File: src/rtl/lsu_pkg.sv
// lsu_pkg: shared types and helpers for the load/store memory port.
package lsu_pkg;

  localparam int XLEN = 32;

  typedef enum logic [1:0] {
    SZ_B = 2'b00,
    SZ_H = 2'b01,
    SZ_W = 2'b10,
    SZ_X = 2'b11
  } size_e;

  typedef enum logic {
    IDLE  = 1'b0,
    MERGE = 1'b1
  } state_e;

  function automatic logic is_misaligned(
    input size_e      size,
    input logic [1:0] lo
  );
    logic bad;
    bad = 1'b1;
    case (size)
      SZ_B:    bad = 1'b0;
      SZ_H:    bad = lo[0];
      SZ_W:    bad = (lo != 2'b00);
      default: bad = 1'b1;
    endcase
    return bad;
  endfunction

endpackage

File: src/rtl/lsu_lane.sv
// lsu_lane: load extract/extend and store lane merge, purely combinational.
module lsu_lane
  import lsu_pkg::*;
(
  input  size_e           size_i,
  input  logic [1:0]      lane_i,
  input  logic            unsigned_i,
  input  logic [XLEN-1:0] word_i,
  input  logic [XLEN-1:0] wdata_i,
  output logic [XLEN-1:0] ld_data_o,
  output logic [XLEN-1:0] st_word_o
);

  logic [7:0]  b_sel;
  logic [15:0] h_sel;

  assign b_sel = word_i[{lane_i, 3'b000} +: 8];
  assign h_sel = word_i[{lane_i[1], 4'b0000} +: 16];

  always_comb begin
    ld_data_o = word_i;
    st_word_o = wdata_i;
    case (size_i)
      SZ_B: begin
        ld_data_o = {{24{b_sel[7] & ~unsigned_i}}, b_sel};
        st_word_o = word_i;
        st_word_o[{lane_i, 3'b000} +: 8] = wdata_i[7:0];
      end
      SZ_H: begin
        ld_data_o = {{16{h_sel[15] & ~unsigned_i}}, h_sel};
        st_word_o = word_i;
        st_word_o[{lane_i[1], 4'b0000} +: 16] = wdata_i[15:0];
      end
      default: begin
        ld_data_o = word_i;
        st_word_o = wdata_i;
      end
    endcase
  end

endmodule

File: src/rtl/lsu_mem_port.sv
// lsu_mem_port: byte/half/word load-store port onto a word-only dual-port RAM.
// LSU_MISALIGN_ERR_EN: flag misaligned/illegal requests instead of aligning them.
module lsu_mem_port #(
  parameter int MEM_AW = 30,
  parameter int XLEN   = 32
) (
  input  logic              clk_i,
  input  logic              rst_i,
  input  logic              req_valid_i,
  output logic              req_ready_o,
  input  logic              req_we_i,
  input  logic [1:0]        req_size_i,
  input  logic              req_unsigned_i,
  input  logic [MEM_AW+1:0] req_addr_i,
  input  logic [XLEN-1:0]   req_wdata_i,
  output logic              rsp_valid_o,
  output logic [XLEN-1:0]   rsp_rdata_o,
  output logic              rsp_err_o,
  output logic [MEM_AW-1:0] mem_raddr_o,
  input  logic [XLEN-1:0]   mem_rdata_i,
  output logic              mem_we_o,
  output logic [MEM_AW-1:0] mem_waddr_o,
  output logic [XLEN-1:0]   mem_wdata_o
);

  import lsu_pkg::*;

  state_e            state_q, state_d;
  logic [MEM_AW-1:0] addr_q, addr_d;
  logic [1:0]        lane_q, lane_d;
  size_e             size_q, size_d;
  logic [XLEN-1:0]   wdata_q, wdata_d;
  logic              rsp_valid_q, rsp_valid_d;
  logic              rsp_err_q, rsp_err_d;
  logic [XLEN-1:0]   rsp_rdata_q, rsp_rdata_d;

  size_e             req_size, eff_size, lane_size;
  logic [1:0]        req_lo, eff_lo, lane_lo;
  logic              req_err, accept, sub_st, in_merge;
  logic [MEM_AW-1:0] req_waddr;
  logic [XLEN-1:0]   lane_wdata, ld_data, st_word;

  assign req_size  = size_e'(req_size_i);
  assign req_lo    = req_addr_i[1:0];
  assign req_waddr = req_addr_i[MEM_AW+1:2];

`ifdef LSU_MISALIGN_ERR_EN
  assign req_err  = is_misaligned(req_size, req_lo);
  assign eff_size = req_size;
  assign eff_lo   = req_lo;
`else
  assign req_err = 1'b0;
  always_comb begin
    eff_size = req_size;
    eff_lo   = req_lo;
    case (req_size)
      SZ_B: eff_lo = req_lo;
      SZ_H: eff_lo = {req_lo[1], 1'b0};
      default: begin
        eff_size = SZ_W;
        eff_lo   = 2'b00;
      end
    endcase
  end
`endif

  assign in_merge    = (state_q == MERGE);
  assign req_ready_o = (state_q == IDLE);
  assign accept      = req_valid_i & req_ready_o;
  assign sub_st      = req_we_i & ~req_err &
                       ((eff_size == SZ_B) | (eff_size == SZ_H));

  assign lane_size  = in_merge ? size_q  : eff_size;
  assign lane_lo    = in_merge ? lane_q  : eff_lo;
  assign lane_wdata = in_merge ? wdata_q : req_wdata_i;

  lsu_lane u_lane (
    .size_i     (lane_size),
    .lane_i     (lane_lo),
    .unsigned_i (req_unsigned_i),
    .word_i     (mem_rdata_i),
    .wdata_i    (lane_wdata),
    .ld_data_o  (ld_data),
    .st_word_o  (st_word)
  );

  // Reset gates the write strobe so an abandoned merge never commits.
  assign mem_raddr_o = in_merge ? addr_q  : req_waddr;
  assign mem_waddr_o = in_merge ? addr_q  : req_waddr;
  assign mem_wdata_o = in_merge ? st_word : req_wdata_i;
  assign mem_we_o    = ~rst_i & (in_merge |
                       (accept & req_we_i & ~req_err & ~sub_st));

  always_comb begin
    state_d     = state_q;
    addr_d      = addr_q;
    lane_d      = lane_q;
    size_d      = size_q;
    wdata_d     = wdata_q;
    rsp_valid_d = 1'b0;
    rsp_err_d   = 1'b0;
    rsp_rdata_d = '0;
    unique case (state_q)
      IDLE: begin
        if (accept) begin
          if (req_err) begin
            rsp_valid_d = 1'b1;
            rsp_err_d   = 1'b1;
          end else if (sub_st) begin
            state_d = MERGE;
            addr_d  = req_waddr;
            lane_d  = eff_lo;
            size_d  = eff_size;
            wdata_d = req_wdata_i;
          end else begin
            rsp_valid_d = 1'b1;
            if (!req_we_i) rsp_rdata_d = ld_data;
          end
        end
      end
      MERGE: begin
        state_d     = IDLE;
        rsp_valid_d = 1'b1;
      end
    endcase
  end

  always_ff @(posedge clk_i or posedge rst_i) begin
    if (rst_i) begin
      state_q     <= IDLE;
      addr_q      <= '0;
      lane_q      <= '0;
      size_q      <= SZ_B;
      wdata_q     <= '0;
      rsp_valid_q <= 1'b0;
      rsp_err_q   <= 1'b0;
      rsp_rdata_q <= '0;
    end else begin
      state_q     <= state_d;
      addr_q      <= addr_d;
      lane_q      <= lane_d;
      size_q      <= size_d;
      wdata_q     <= wdata_d;
      rsp_valid_q <= rsp_valid_d;
      rsp_err_q   <= rsp_err_d;
      rsp_rdata_q <= rsp_rdata_d;
    end
  end

  assign rsp_valid_o = rsp_valid_q;
  assign rsp_err_o   = rsp_err_q;
  assign rsp_rdata_o = rsp_rdata_q;

endmodule

File: config.mk
export PLATFORM = ihp-sg13g2
export DESIGN_NAME = lsu_mem_port
export DESIGN_NICKNAME = d
export VERILOG_FILES = /design/src/rtl/lsu_pkg.sv /design/src/rtl/lsu_lane.sv /design/src/rtl/lsu_mem_port.sv
export SDC_FILE = /design/constraint.sdc
export NUM_CORES = 1
export LEC_CHECK = 0
export BUFFER_PORTS_ARGS = -buffer_cell sg13g2_buf_2
export CORE_UTILIZATION = 46
export DETAILED_ROUTE_END_ITERATION = 8
export PLACE_DENSITY_LB_ADDON = 0.05
export SETUP_SLACK_MARGIN = 0.4
export SLEW_MARGIN = 20
export SYNTH_ARGS = -nofsm -noshare
export SYNTH_HDL_FRONTEND = slang
export SYNTH_HIERARCHICAL = 1
export SYNTH_SLANG_ARGS = --single-unit
File: constraint.sdc
create_clock -name clk_i -period 5.7 [get_ports clk_i]
set_input_delay 1.425 -clock clk_i [delete_from_list [all_inputs] [get_ports clk_i]]
set_output_delay 1.425 -clock clk_i [all_outputs]
set_load 0.02 [all_outputs]
==> flow_metrics.env, run 1 <==
export IMPL_status="finished, violations left"
export IMPL_violations="max-fanout violations"
export IMPL_synth_seq_cells=100
export IMPL_area_delta_synth_final_pct=22.6
export IMPL_grt_pass1_vias=5574
export IMPL_worst_slew_pin_slew_ns=0.327
export IMPL_regArea_um2=4900
export IMPL_leakagePower_nw=701
export IMPL_switchingPower_w=0.000416
export IMPL_post_cts_setup_buffers=0
export IMPL_power_density_nw_per_um2=152
export IMPL_comb_power_share_pct=16.4
export IMPL_ys_flop_type="dfrbpq_1"
export IMPL_post_route_min_period_ns=4.39
export IMPL_slew_violations=0
export IMPL_crit_type="input pin to primary output"
export IMPL_setup_tns_ns=0
export IMPL_globalplace_congestion=0.576
export IMPL_cts_sinks=100
export IMPL_synth_simple_gate_area_share_pct=13.6
export IMPL_synthMuxAreaShare_pct=21.2
export IMPL_critPathSlowestCell="o21ai_1"
export IMPL_ctsHoldBuffers=0
export IMPL_drive_gt1_share_pct=29.9
export IMPL_die_h_um=191
export IMPL_p_int_w=0.00167
export IMPL_pwr_share_clk_pct=30.6
export IMPL_vias_per_cell=6.08
export IMPL_ioPinCount=231
export IMPL_finalClockSkew_ns=0.00390
export IMPL_cts_tree="done"
export IMPL_drc_errors=0
export IMPL_synth_comb_area_leader="multiplexers"
export IMPL_finalNetCount=960
export IMPL_p_sw_share_pct=19.9
export IMPL_wire_per_inst_um=32.5
export IMPL_slowest_delay_ns=0.28
export IMPL_fp_dieArea_um2=36600
export IMPL_fmax_mhz=228
export IMPL_synth_nets=716
export IMPL_synth_area_top_cells="dfrbpq_1 (44%), mux2_1 (21%), a21o_1 (9.4%), nor2b_1 (3.4%), buf_1 (3.1%)"
export IMPL_synthXorXnorAreaFrac_pct=0
export IMPL_syn_area_per_cell_um2=18.3
export IMPL_clkTransAtPathRegs_ns=0.03
export IMPL_seqPwrFrac_pct=53.0
export IMPL_grt_usage_pct=10.0
export IMPL_grt_overflow_total=0
export IMPL_slew_headroom_pct=87.0
export IMPL_core_region_area_um2=23500
export IMPL_synth_compound_area_share_pct=13.5
export IMPL_crit_buf_inv=4
export IMPL_grt_pass1_wl_mm=40.8
export IMPL_diodes=0
export IMPL_final_cell_mix="buf_2 (229), mux2_1 (131), dfrbpq_1 (100), a21o_1 (83), buf_1 (70)"
export IMPL_fin_util_pct=58.5
export IMPL_vias=5268
export IMPL_yosys_warnings=4
export IMPL_clk_latency_ns=0.30
export IMPL_routed_wl_mm=28.2
export IMPL_hold_path_class="register to register"
export IMPL_n_fill_cell=1276
export IMPL_crit_cells=10
export IMPL_taps=0
export IMPL_worst_endpoint_required_ns=4.28
export IMPL_crit_path_max_fanout=8
export IMPL_antenna_left=0
export IMPL_dpl_hpwl_mm=23.3
export IMPL_fp_row_count=40
export IMPL_port_buffers=229
export IMPL_cts_buffers=17
export IMPL_drv_fanout=1
export IMPL_maxCapViolCount=0
export IMPL_hold_viol=0
export IMPL_cp_arrival_ns=2.96
export IMPL_min_path_cells=1
export IMPL_r2r_slack_ns=3.63
export IMPL_die_x_um=191
export IMPL_post_route_period_util_pct=77.0
export IMPL_netlist_instances=613
export IMPL_worst_setup_path_start_kind="input pin"
export IMPL_crit_path_end_kind="primary output"
export IMPL_cts_root_buf="buf_8"
export IMPL_ir_worst_vdd_v=0.00334
export IMPL_layout_commonest_cell="buf_2"
export IMPL_dr_pass1_iters=5
export IMPL_start_util_pct=47.8
export IMPL_cts_resized=0
export IMPL_setup_viol=0
export IMPL_synth_top_area_share_pct=43.6
export IMPL_yosysUniqueCellTypes=31
export IMPL_grt_max_degree=17
export IMPL_cp_top_family="buffers and inverters"
export IMPL_htreeDepth=4
export IMPL_mappedNetlistArea_um2=11200
export IMPL_ff2ff_path_depth=9
export IMPL_rsz0062_at_grt="no"
export IMPL_clockBufferDepth=2
export IMPL_antenna_found_initial=0
export IMPL_drt_iter0_markers=300
export IMPL_yosysSeqAreaShare_pct=43.6
export IMPL_path_cells="buf_2 > nand2b_1 > o21ai_1 > nand2b_1 > buf_1 > a21oi_2 > buf_1 > mux2_1 > a21o_1 > buf_2"
export IMPL_synth_largest_area_cell="dfrbpq_1"
export IMPL_multiInputGateArea_um2=5420
==> synthesized netlist by cell type, types with 3 or more instances <==
library cell,number
a21o_1,83
a22oi_1,32
and2_1,35
buf_1,48
buf_16,4
buf_2,9
buf_4,5
buf_8,7
dfrbpq_1,100
inv_1,7
mux2_1,131
nand2_1,37
nand2b_1,4
nand3_1,6
nor2_1,20
nor2_2,4
nor2b_1,42
nor2b_2,3
nor3_1,8
nor4_1,6
o21ai_1,6
==> state kept, by name, summed over array words and instances (netlist names) <==
name,count
addr_q,30
rsp_valid_o,1
size_q,2
in_merge,1
lane_q,2
rsp_rdata_o,32
wdata_q,32
==> cells by family after synthesis <==
| logic type | count (synthesis) |
|---|---|
| AO/OA/AOI/OAI | 126 |
| other | 1 |
| AND/OR/NAND/NOR | 174 |
| flip-flops | 100 |
| multiplexers | 131 |
| buffers and inverters | 81 |
==> through the flow <==
step	power, W	setup WS [ns]	hold slack, ns	instance area [um^2]	std cells
global route	0.00216	1.20	0.308	13800	867
CTS	0.00210	1.33	0.301	13800	867
finish	0.00209	1.31	0.298	13800	867
floorplan	0.00134	1.03	0.255	11200	613
detailed placement	0.00145	1.34	0.291	13000	838
global placement	0.00145	1.36	0.267	13000	838
==> area by class of cell <==
class | count | share of cell area, %
tie | 1 | 0.0527
timing repair buffer | 299 | 18.8
sequential | 100 | 35.6
multi-input combinational | 431 | 39.4
clock buffer | 17 | 5.44
clock inverter | 12 | 0.474
inverter | 7 | 0.277
==> worst paths after layout <==
kind,start,end
min in group asynchronous,rst_i,rsp_rdata_o[22]
hold / removal,size_q[1],size_q[1]
hold reg to reg,size_q[1],size_q[1]
setup reg to reg,in_merge,wdata_q[3]
setup / recovery,req_size_i[1],mem_wdata_o[1]
max in group asynchronous,rst_i,rsp_rdata_o[6]
==> per-layer routing <==
layer   share of wire [%]  wire length [um]  global-route usage, %
Metal2                 52             14500                   24.5
Metal3                 45             12700                   16.4
Metal4                3.3               919                  0.134
Metal5                  0                 0                      0
==> power groups by stage <==
stage                     clock [W]  sequential (W)  combinational [W]
final                      0.000639         0.00111           0.000343
after global routing       0.000679         0.00111           0.000371
after CTS                  0.000653         0.00111           0.000345
after detailed placement          0         0.00111           0.000343
after global placement            0         0.00111           0.000339
after floorplan                   0         0.00111           0.000229
Power figures use the tool's default switching activity.
==> run 2: changes to the inputs <==
--- a/config.mk
+++ b/config.mk
@@ -5,6 +5,7 @@
 export SDC_FILE = /design/constraint.sdc
 export NUM_CORES = 1
 export LEC_CHECK = 0
+export ABC_AREA = 1
 export BUFFER_PORTS_ARGS = -buffer_cell sg13g2_buf_2
 export CORE_UTILIZATION = 46
 export DETAILED_ROUTE_END_ITERATION = 8
==> constraint.sdc (replaced) <==
create_clock -name clk_i -period 4.2 [get_ports clk_i]
set_input_delay 1.05 -clock clk_i [delete_from_list [all_inputs] [get_ports clk_i]]
set_output_delay 1.05 -clock clk_i [all_outputs]
set_load 0.02 [all_outputs]
==> flow_metrics.env, run 2 <==
export IMPL_status="finished, violations left"
export IMPL_violations="max-fanout violations"
export IMPL_crit_path_max_fanout=8
export IMPL_worst_slew_pin_slew_ns=0.388
export IMPL_vias=6400
export IMPL_metal4_length_mm=1.24
export IMPL_cts_sinks=100
export IMPL_clk_latency_ns=0.30
export IMPL_synth_area_top_cells="dfrbpq_1 (41%), nand2_1 (12%), nand3_1 (7.7%), o21ai_1 (7.0%), nand2_2 (5.0%)"
export IMPL_synth_largest_area_cell="dfrbpq_1"
export IMPL_routed_wl_mm=29.7
export IMPL_slew_violations=0
export IMPL_cpMostUsedCell="nor2_2"
export IMPL_post_route_min_period_ns=3.62
export IMPL_drv_fanout=1
export IMPL_yosys_warnings=4
export IMPL_grt_busiest_layer="Metal2"
export IMPL_crit_type="input pin to primary output"
export IMPL_ctsHoldBuffers=0
export IMPL_cp_arrival_ns=2.57
export IMPL_layout_commonest_cell="buf_2"
export IMPL_mappedNetlistArea_um2=12000
export IMPL_path_cells="buf_2 > nor2_2 > buf_1 > a21oi_2 > nor2_2 > inv_2 > nor2_2 > buf_1 > a22oi_1 > o21ai_1 > inv_1 > o21ai_1 > buf_2"
export IMPL_grt_pass1_vias=6642
export IMPL_cts_buffers=17
export IMPL_clockBufferDepth=2
export IMPL_hold_viol=0
export IMPL_finalClockSkew_ns=0.00654
export IMPL_drt_metal2_wl_mm=15.1
export IMPL_yosysSeqAreaShare_pct=40.9
export IMPL_leakagePower_nw=761
export IMPL_post_route_period_util_pct=86.3
export IMPL_finalNonFillerCells=1150
export IMPL_synth_most_common_cell="nand2_1"
export IMPL_fp_dieArea_um2=38500
export IMPL_wire_per_inst_um=25.8
export IMPL_drc_errors=0
export IMPL_setup_viol=0
export IMPL_synth_top_area_share_pct=40.9
export IMPL_crit_path_end_kind="primary output"
export IMPL_preCtsSetupSlack_ns=0.502
export IMPL_die_x_um=196
export IMPL_setup_tns_ns=0
export IMPL_synth_seq_cells=100
export IMPL_port_buffers=229
export IMPL_min_from="wdata_q[30]"
export IMPL_ys_top_cells_by_count="nand2_1 (204), inv_1 (106), nand3_1 (101), dfrbpq_1 (100), o21ai_1 (92)"
export IMPL_grt_use_metal4_pct=0.472
export IMPL_worst_setup_path_start_kind="input pin"
export IMPL_antenna_found_initial=0
export IMPL_crit_path_start="req_size_i[1]"
export IMPL_r2r_start="in_merge"
export IMPL_start_util_pct=46.9
export IMPL_yosysUniqueCellTypes=26
export IMPL_critPathSlowestCell="buf_1"
export IMPL_slowest_delay_ns=0.20
export IMPL_antenna_left=0
export IMPL_drive_gt1_share_pct=27.5
export IMPL_final_cell_mix="buf_2 (229), nand2_1 (204), inv_1 (117), nand3_1 (101), dfrbpq_1 (100)"
export IMPL_hold_worst_slack_ns=0.286
export IMPL_slew_headroom_pct=84.5
export IMPL_clkTransAtPathRegs_ns=0.03
export IMPL_htreeDepth=4
export IMPL_grt_pass1_wl_mm=44.3
export IMPL_finalNetCount=1243
export IMPL_hold_path_class="register to register"
export IMPL_ir_worst_vdd_v=0.00780
export IMPL_taps=0
export IMPL_power_density_nw_per_um2=195
export IMPL_area_delta_synth_final_pct=21.1
export IMPL_synth_nets=983
export IMPL_dp_cells=1115
export IMPL_grt_use_metal2_pct=24.9
export IMPL_final_area_um2=14500
export IMPL_ioPinCount=231
export IMPL_dpl_hpwl_mm=24.8
export IMPL_fmax_mhz=276
export IMPL_cp_top_family="buffers and inverters"
export IMPL_ys_flop_type="dfrbpq_1"
export IMPL_dpl_cell_area_um2=13600
export IMPL_netlist_instances=880
export IMPL_grt_usage_pct=10.1
export IMPL_rsz0062_at_grt="no"
export IMPL_fp_row_count=42
export IMPL_setup_slack_ns=0.576
export IMPL_maxCapViolCount=0
export IMPL_vias_per_cell=5.57
export IMPL_syn_area_per_cell_um2=13.6
export IMPL_drt_iter0_markers=343
export IMPL_core_region_area_um2=25500
export IMPL_dr_pass1_iters=5
export IMPL_crit_buf_inv=6
export IMPL_grt_overflow_total=0
export IMPL_globalplace_congestion=0.576
export IMPL_metal3_length_mm=13.3
export IMPL_diodes=0
export IMPL_cts_root_buf="buf_8"
export IMPL_die_h_um=196
export IMPL_worst_endpoint_required_ns=3.15
export IMPL_use_metal3_pct=16.1
export IMPL_grt_max_degree=17
export IMPL_cts_tree="done"
[run 2: repair_timing]
action / 4_1_cts / 5_1_grt
setup endpoints to repair: 0 / 19
endpoints found under the hold margin: 0 / 0
gates resized for setup: 0 / 1
setup buffers: 0 / 6
[run 2: metrics by stage]
stage / utilization [%] / power (W)
floorplan: - / 0.00181
detailed placement: 53.4 / 0.00196
global route: 56.8 / 0.00293
global placement: 53.4 / 0.00196
finish: 56.8 / 0.00283
CTS: 56.6 / 0.00284
[run 2: worst register-to-register path: cells and delay by family, from the launching register on]
kind	cells	stage delay, ns
flops	1	0.29
compound gates	2	0.33
buf+inv	5	0.91
simple gates	4	0.40
[run 2: cells by family (layout without fill, tap and decap cells)]
family          after synthesis  count (layout)  share of synthesized area, %
other cells                   1               1                        0.0606
compound gates              134             134                          10.7
flops                       100             100                          40.9
mux                          30              30                          4.55
simple gates                417             417                          29.4
buf+inv                     198             468                          14.3
[run 2: path summary, 6_finish.rpt]
path	depth (start not counted)	slack, ns	end
worst max-delay path	13	0.58	mem_wdata_o[14]
worst min-delay path	2	0.29	wdata_q[30]
worst max register to register	11	2.15	rsp_rdata_o[5]
worst min register to register	2	0.29	wdata_q[30]
max in group asynchronous	7	1.96	rsp_rdata_o[26]
min in group asynchronous	2	1.00	rsp_valid_o
[run 2: report_power, final]
group	switching [W]	total, W	internal [W]
clock	0.000295	0.000875	0.000579
sequential	0.0000450	0.00149	0.00144
combinational	0.000275	0.000466	0.000191
[run 2: routing by layer]
layer	share of wire, %	up-vias
Metal1	-	3397
Metal2	51	2841
Metal3	45	160
Metal4	4.2	2
Metal5	0.027	-
[run 2: final cells by class]
cell class	count	area, um^2
Timing Repair Buffer	327	2790
Clock buffer	17	749
Tie cell	1	7.26
Multi-Input combinational cell	581	5360
Sequential cell	100	4900
Inverter	112	626
Fill cell	1540	11000
Clock inverter	12	65.3
==> run 3: changes to the inputs <==
--- a/config.mk
+++ b/config.mk
@@ -7,7 +7,9 @@
 export LEC_CHECK = 0
 export ABC_AREA = 1
 export BUFFER_PORTS_ARGS = -buffer_cell sg13g2_buf_2
-export CORE_UTILIZATION = 46
+export CELL_PAD_IN_SITES_DETAIL_PLACEMENT = 0
+export CELL_PAD_IN_SITES_GLOBAL_PLACEMENT = 1
+export CORE_UTILIZATION = 40
 export DETAILED_ROUTE_END_ITERATION = 8
 export PLACE_DENSITY_LB_ADDON = 0.05
 export SETUP_SLACK_MARGIN = 0.4
==> flow_metrics.env, run 3 (synthesized netlist as in run 2, its figures left out) <==
export IMPL_status="finished, violations left"
export IMPL_violations="max-fanout violations"
export IMPL_cts_sinks=100
export IMPL_dpl_hpwl_mm=26.2
export IMPL_dp_cells=1114
export IMPL_worst_r2r_endpoint="rsp_rdata_o[23]"
export IMPL_slew_headroom_pct=82.4
export IMPL_port_buffers=229
export IMPL_drc_errors=0
export IMPL_finalNetCount=1237
export IMPL_r2r_start="in_merge"
export IMPL_min_to="size_q[1]"
export IMPL_clk_latency_ns=0.31
export IMPL_path_cells="buf_2 > nor2_2 > a21oi_1 > buf_1 > buf_1 > buf_1 > buf_1 > a22oi_1 > o21ai_1 > inv_1 > o21ai_1 > buf_2"
export IMPL_power_density_nw_per_um2=195
export IMPL_grt_max_degree=17
export IMPL_core_region_area_um2=29300
export IMPL_antenna_found_initial=0
export IMPL_ff2ff_path_depth=14
export IMPL_htreeDepth=4
export IMPL_crit_path_max_fanout=7
export IMPL_critPathSlowestCell="a21oi_1"
export IMPL_clkTransAtPathRegs_ns=0.03
export IMPL_slowest_delay_ns=0.24
export IMPL_cp_top_family="buffers and inverters"
export IMPL_die_h_um=208
export IMPL_crit_buf_inv=7
export IMPL_slew_violations=0
export IMPL_finalNonFillerCells=1144
export IMPL_setup_viol=0
export IMPL_ctsHoldBuffers=0
export IMPL_hold_path_class="register to register"
export IMPL_cts_root_buf="buf_8"
export IMPL_ioPinCount=231
export IMPL_fp_row_count=45
export IMPL_seqPwrFrac_pct=52.6
export IMPL_drt_iter0_markers=325
export IMPL_crit_cells=12
export IMPL_setup_tns_ns=0
export IMPL_worst_endpoint_required_ns=3.15
export IMPL_grt_usage_pct=9.44
export IMPL_cts_tree="done"
export IMPL_routed_wl_mm=31.0
export IMPL_taps=0
export IMPL_p_int_w=0.00221
export IMPL_switchingPower_w=0.000613
export IMPL_diodes=0
export IMPL_die_x_um=208
export IMPL_worst_setup_path_start_kind="input pin"
export IMPL_min_from="size_q[1]"
export IMPL_grt_overflow_total=0
export IMPL_worst_slew_pin_slew_ns=0.441
export IMPL_post_route_min_period_ns=3.61
export IMPL_min_path_cells=2
export IMPL_cp_arrival_ns=2.56
export IMPL_final_cell_mix="buf_2 (229), nand2_1 (203), inv_1 (117), nand3_1 (101), dfrbpq_1 (100)"
export IMPL_setup_slack_ns=0.589
export IMPL_fp_dieArea_um2=43300
export IMPL_wire_per_inst_um=27.1
export IMPL_drv_fanout=1
export IMPL_r2r_slack_ns=2.31
export IMPL_cts_buffers=17
export IMPL_hold_viol=0
export IMPL_rsz0062_at_grt="no"
export IMPL_finalClockSkew_ns=0.0101
export IMPL_vias=6412
export IMPL_layout_commonest_cell="buf_2"
export IMPL_grt_pass1_vias=6770
export IMPL_crit_path_end_kind="primary output"
export IMPL_start_util_pct=40.8
export IMPL_pwr_share_clk_pct=30.9
export IMPL_maxCapViolCount=0
export IMPL_leakagePower_nw=994
export IMPL_vias_per_cell=5.60
export IMPL_preCtsSetupSlack_ns=0.517
export IMPL_crit_path_start="req_size_i[1]"
export IMPL_comb_power_share_pct=16.5
export IMPL_globalplace_congestion=0.600
export IMPL_dr_pass1_iters=4
export IMPL_antenna_left=0
export IMPL_ir_worst_vdd_v=0.00531
export IMPL_cpMostUsedCell="buf_1"
export IMPL_post_route_period_util_pct=86.0
export IMPL_area_delta_synth_final_pct=20.7
export IMPL_p_sw_share_pct=21.7
export IMPL_crit_type="input pin to primary output"
export IMPL_grt_pass1_wl_mm=46.0
export IMPL_fmax_mhz=277
export IMPL_clockBufferDepth=2
export IMPL_drive_gt1_share_pct=27.6
## run 3: cell count changes in the layout (fill, tap and decap cells not counted)
cell     delta
a21oi_2     -1
a21oi_1     +1
nand2_2     +1
buf_1       -6
nand2_1     -1
## run 3: power by group through the flow
| stage | logic [W] | registers, W | clock network [W] |
|---|---|---|---|
| 2_1_floorplan | 0.000313 | 0.00150 | 0 |
| 3_3_place_gp | 0.000469 | 0.00150 | 0 |
| 3_5_place_dp | 0.000470 | 0.00150 | 0 |
| 4_1_cts | 0.000471 | 0.00149 | 0.000890 |
| 5_1_grt | 0.000518 | 0.00149 | 0.000927 |
| 6_report | 0.000467 | 0.00149 | 0.000871 |
## run 3: worst max-delay path by stage
| stage | end | slack, ns |
|---|---|---|
| floorplan | mem_wdata_o[0] | 0.82 |
| global placement | mem_wdata_o[15] | 0.56 |
| detailed placement | mem_wdata_o[15] | 0.52 |
| CTS | mem_wdata_o[15] | 0.51 |
| global route | mem_wdata_o[23] | 0.42 |
| finish | mem_wdata_o[17] | 0.59 |
## run 3: stage by stage
step	instance area (um^2)	power (W)	utilization, %	hold WS (ns)
finish	14400	0.00282	49.3	0.277
global route	14400	0.00294	49.3	0.295
CTS	14400	0.00285	49.2	0.279
detailed placement	13600	0.00197	46.5	0.270
global placement	13600	0.00197	46.5	0.270
floorplan	12000	0.00181	-	0.255
## run 3: cell type report
cell class / count / area (um^2)
Tie cell: 1 / 7.26
Clock buffer: 17 / 749
Timing Repair Buffer: 321 / 2750
Clock inverter: 12 / 65.3
Fill cell: 1864 / 14900
Sequential cell: 100 / 4900
Inverter: 112 / 626
Multi-Input combinational cell: 581 / 5350
## run 3: layer usage
| metal | wire, um | GRT usage [%] | vias to the layer above |
|---|---|---|---|
| Metal1 | - | - | 3379 |
| Metal2 | 15800 | 22.9 | 2914 |
| Metal3 | 14500 | 15.6 | 117 |
| Metal4 | 743 | 0 | 2 |
| Metal5 | 5 | 0 | - |
## run 3: worst reg2reg max path: stages (launching register included)
cell and delay (ns):
dfrbpq_1 0.20, nor2_2 0.08, buf_1 0.14, nand2_1 0.07
o21ai_1 0.14, inv_2 0.12, nor3_2 0.21, buf_1 0.17
nand2_2 0.07, nand2_1 0.06, nand2_2 0.08, buf_1 0.12
buf_1 0.14, nand3_1 0.07, nor2b_1 0.10
## run 3: repair_timing
action / CTS / global route
resized for setup: 0 / 1
setup endpoints to repair: 0 / 16
setup buffers: 0 / 1
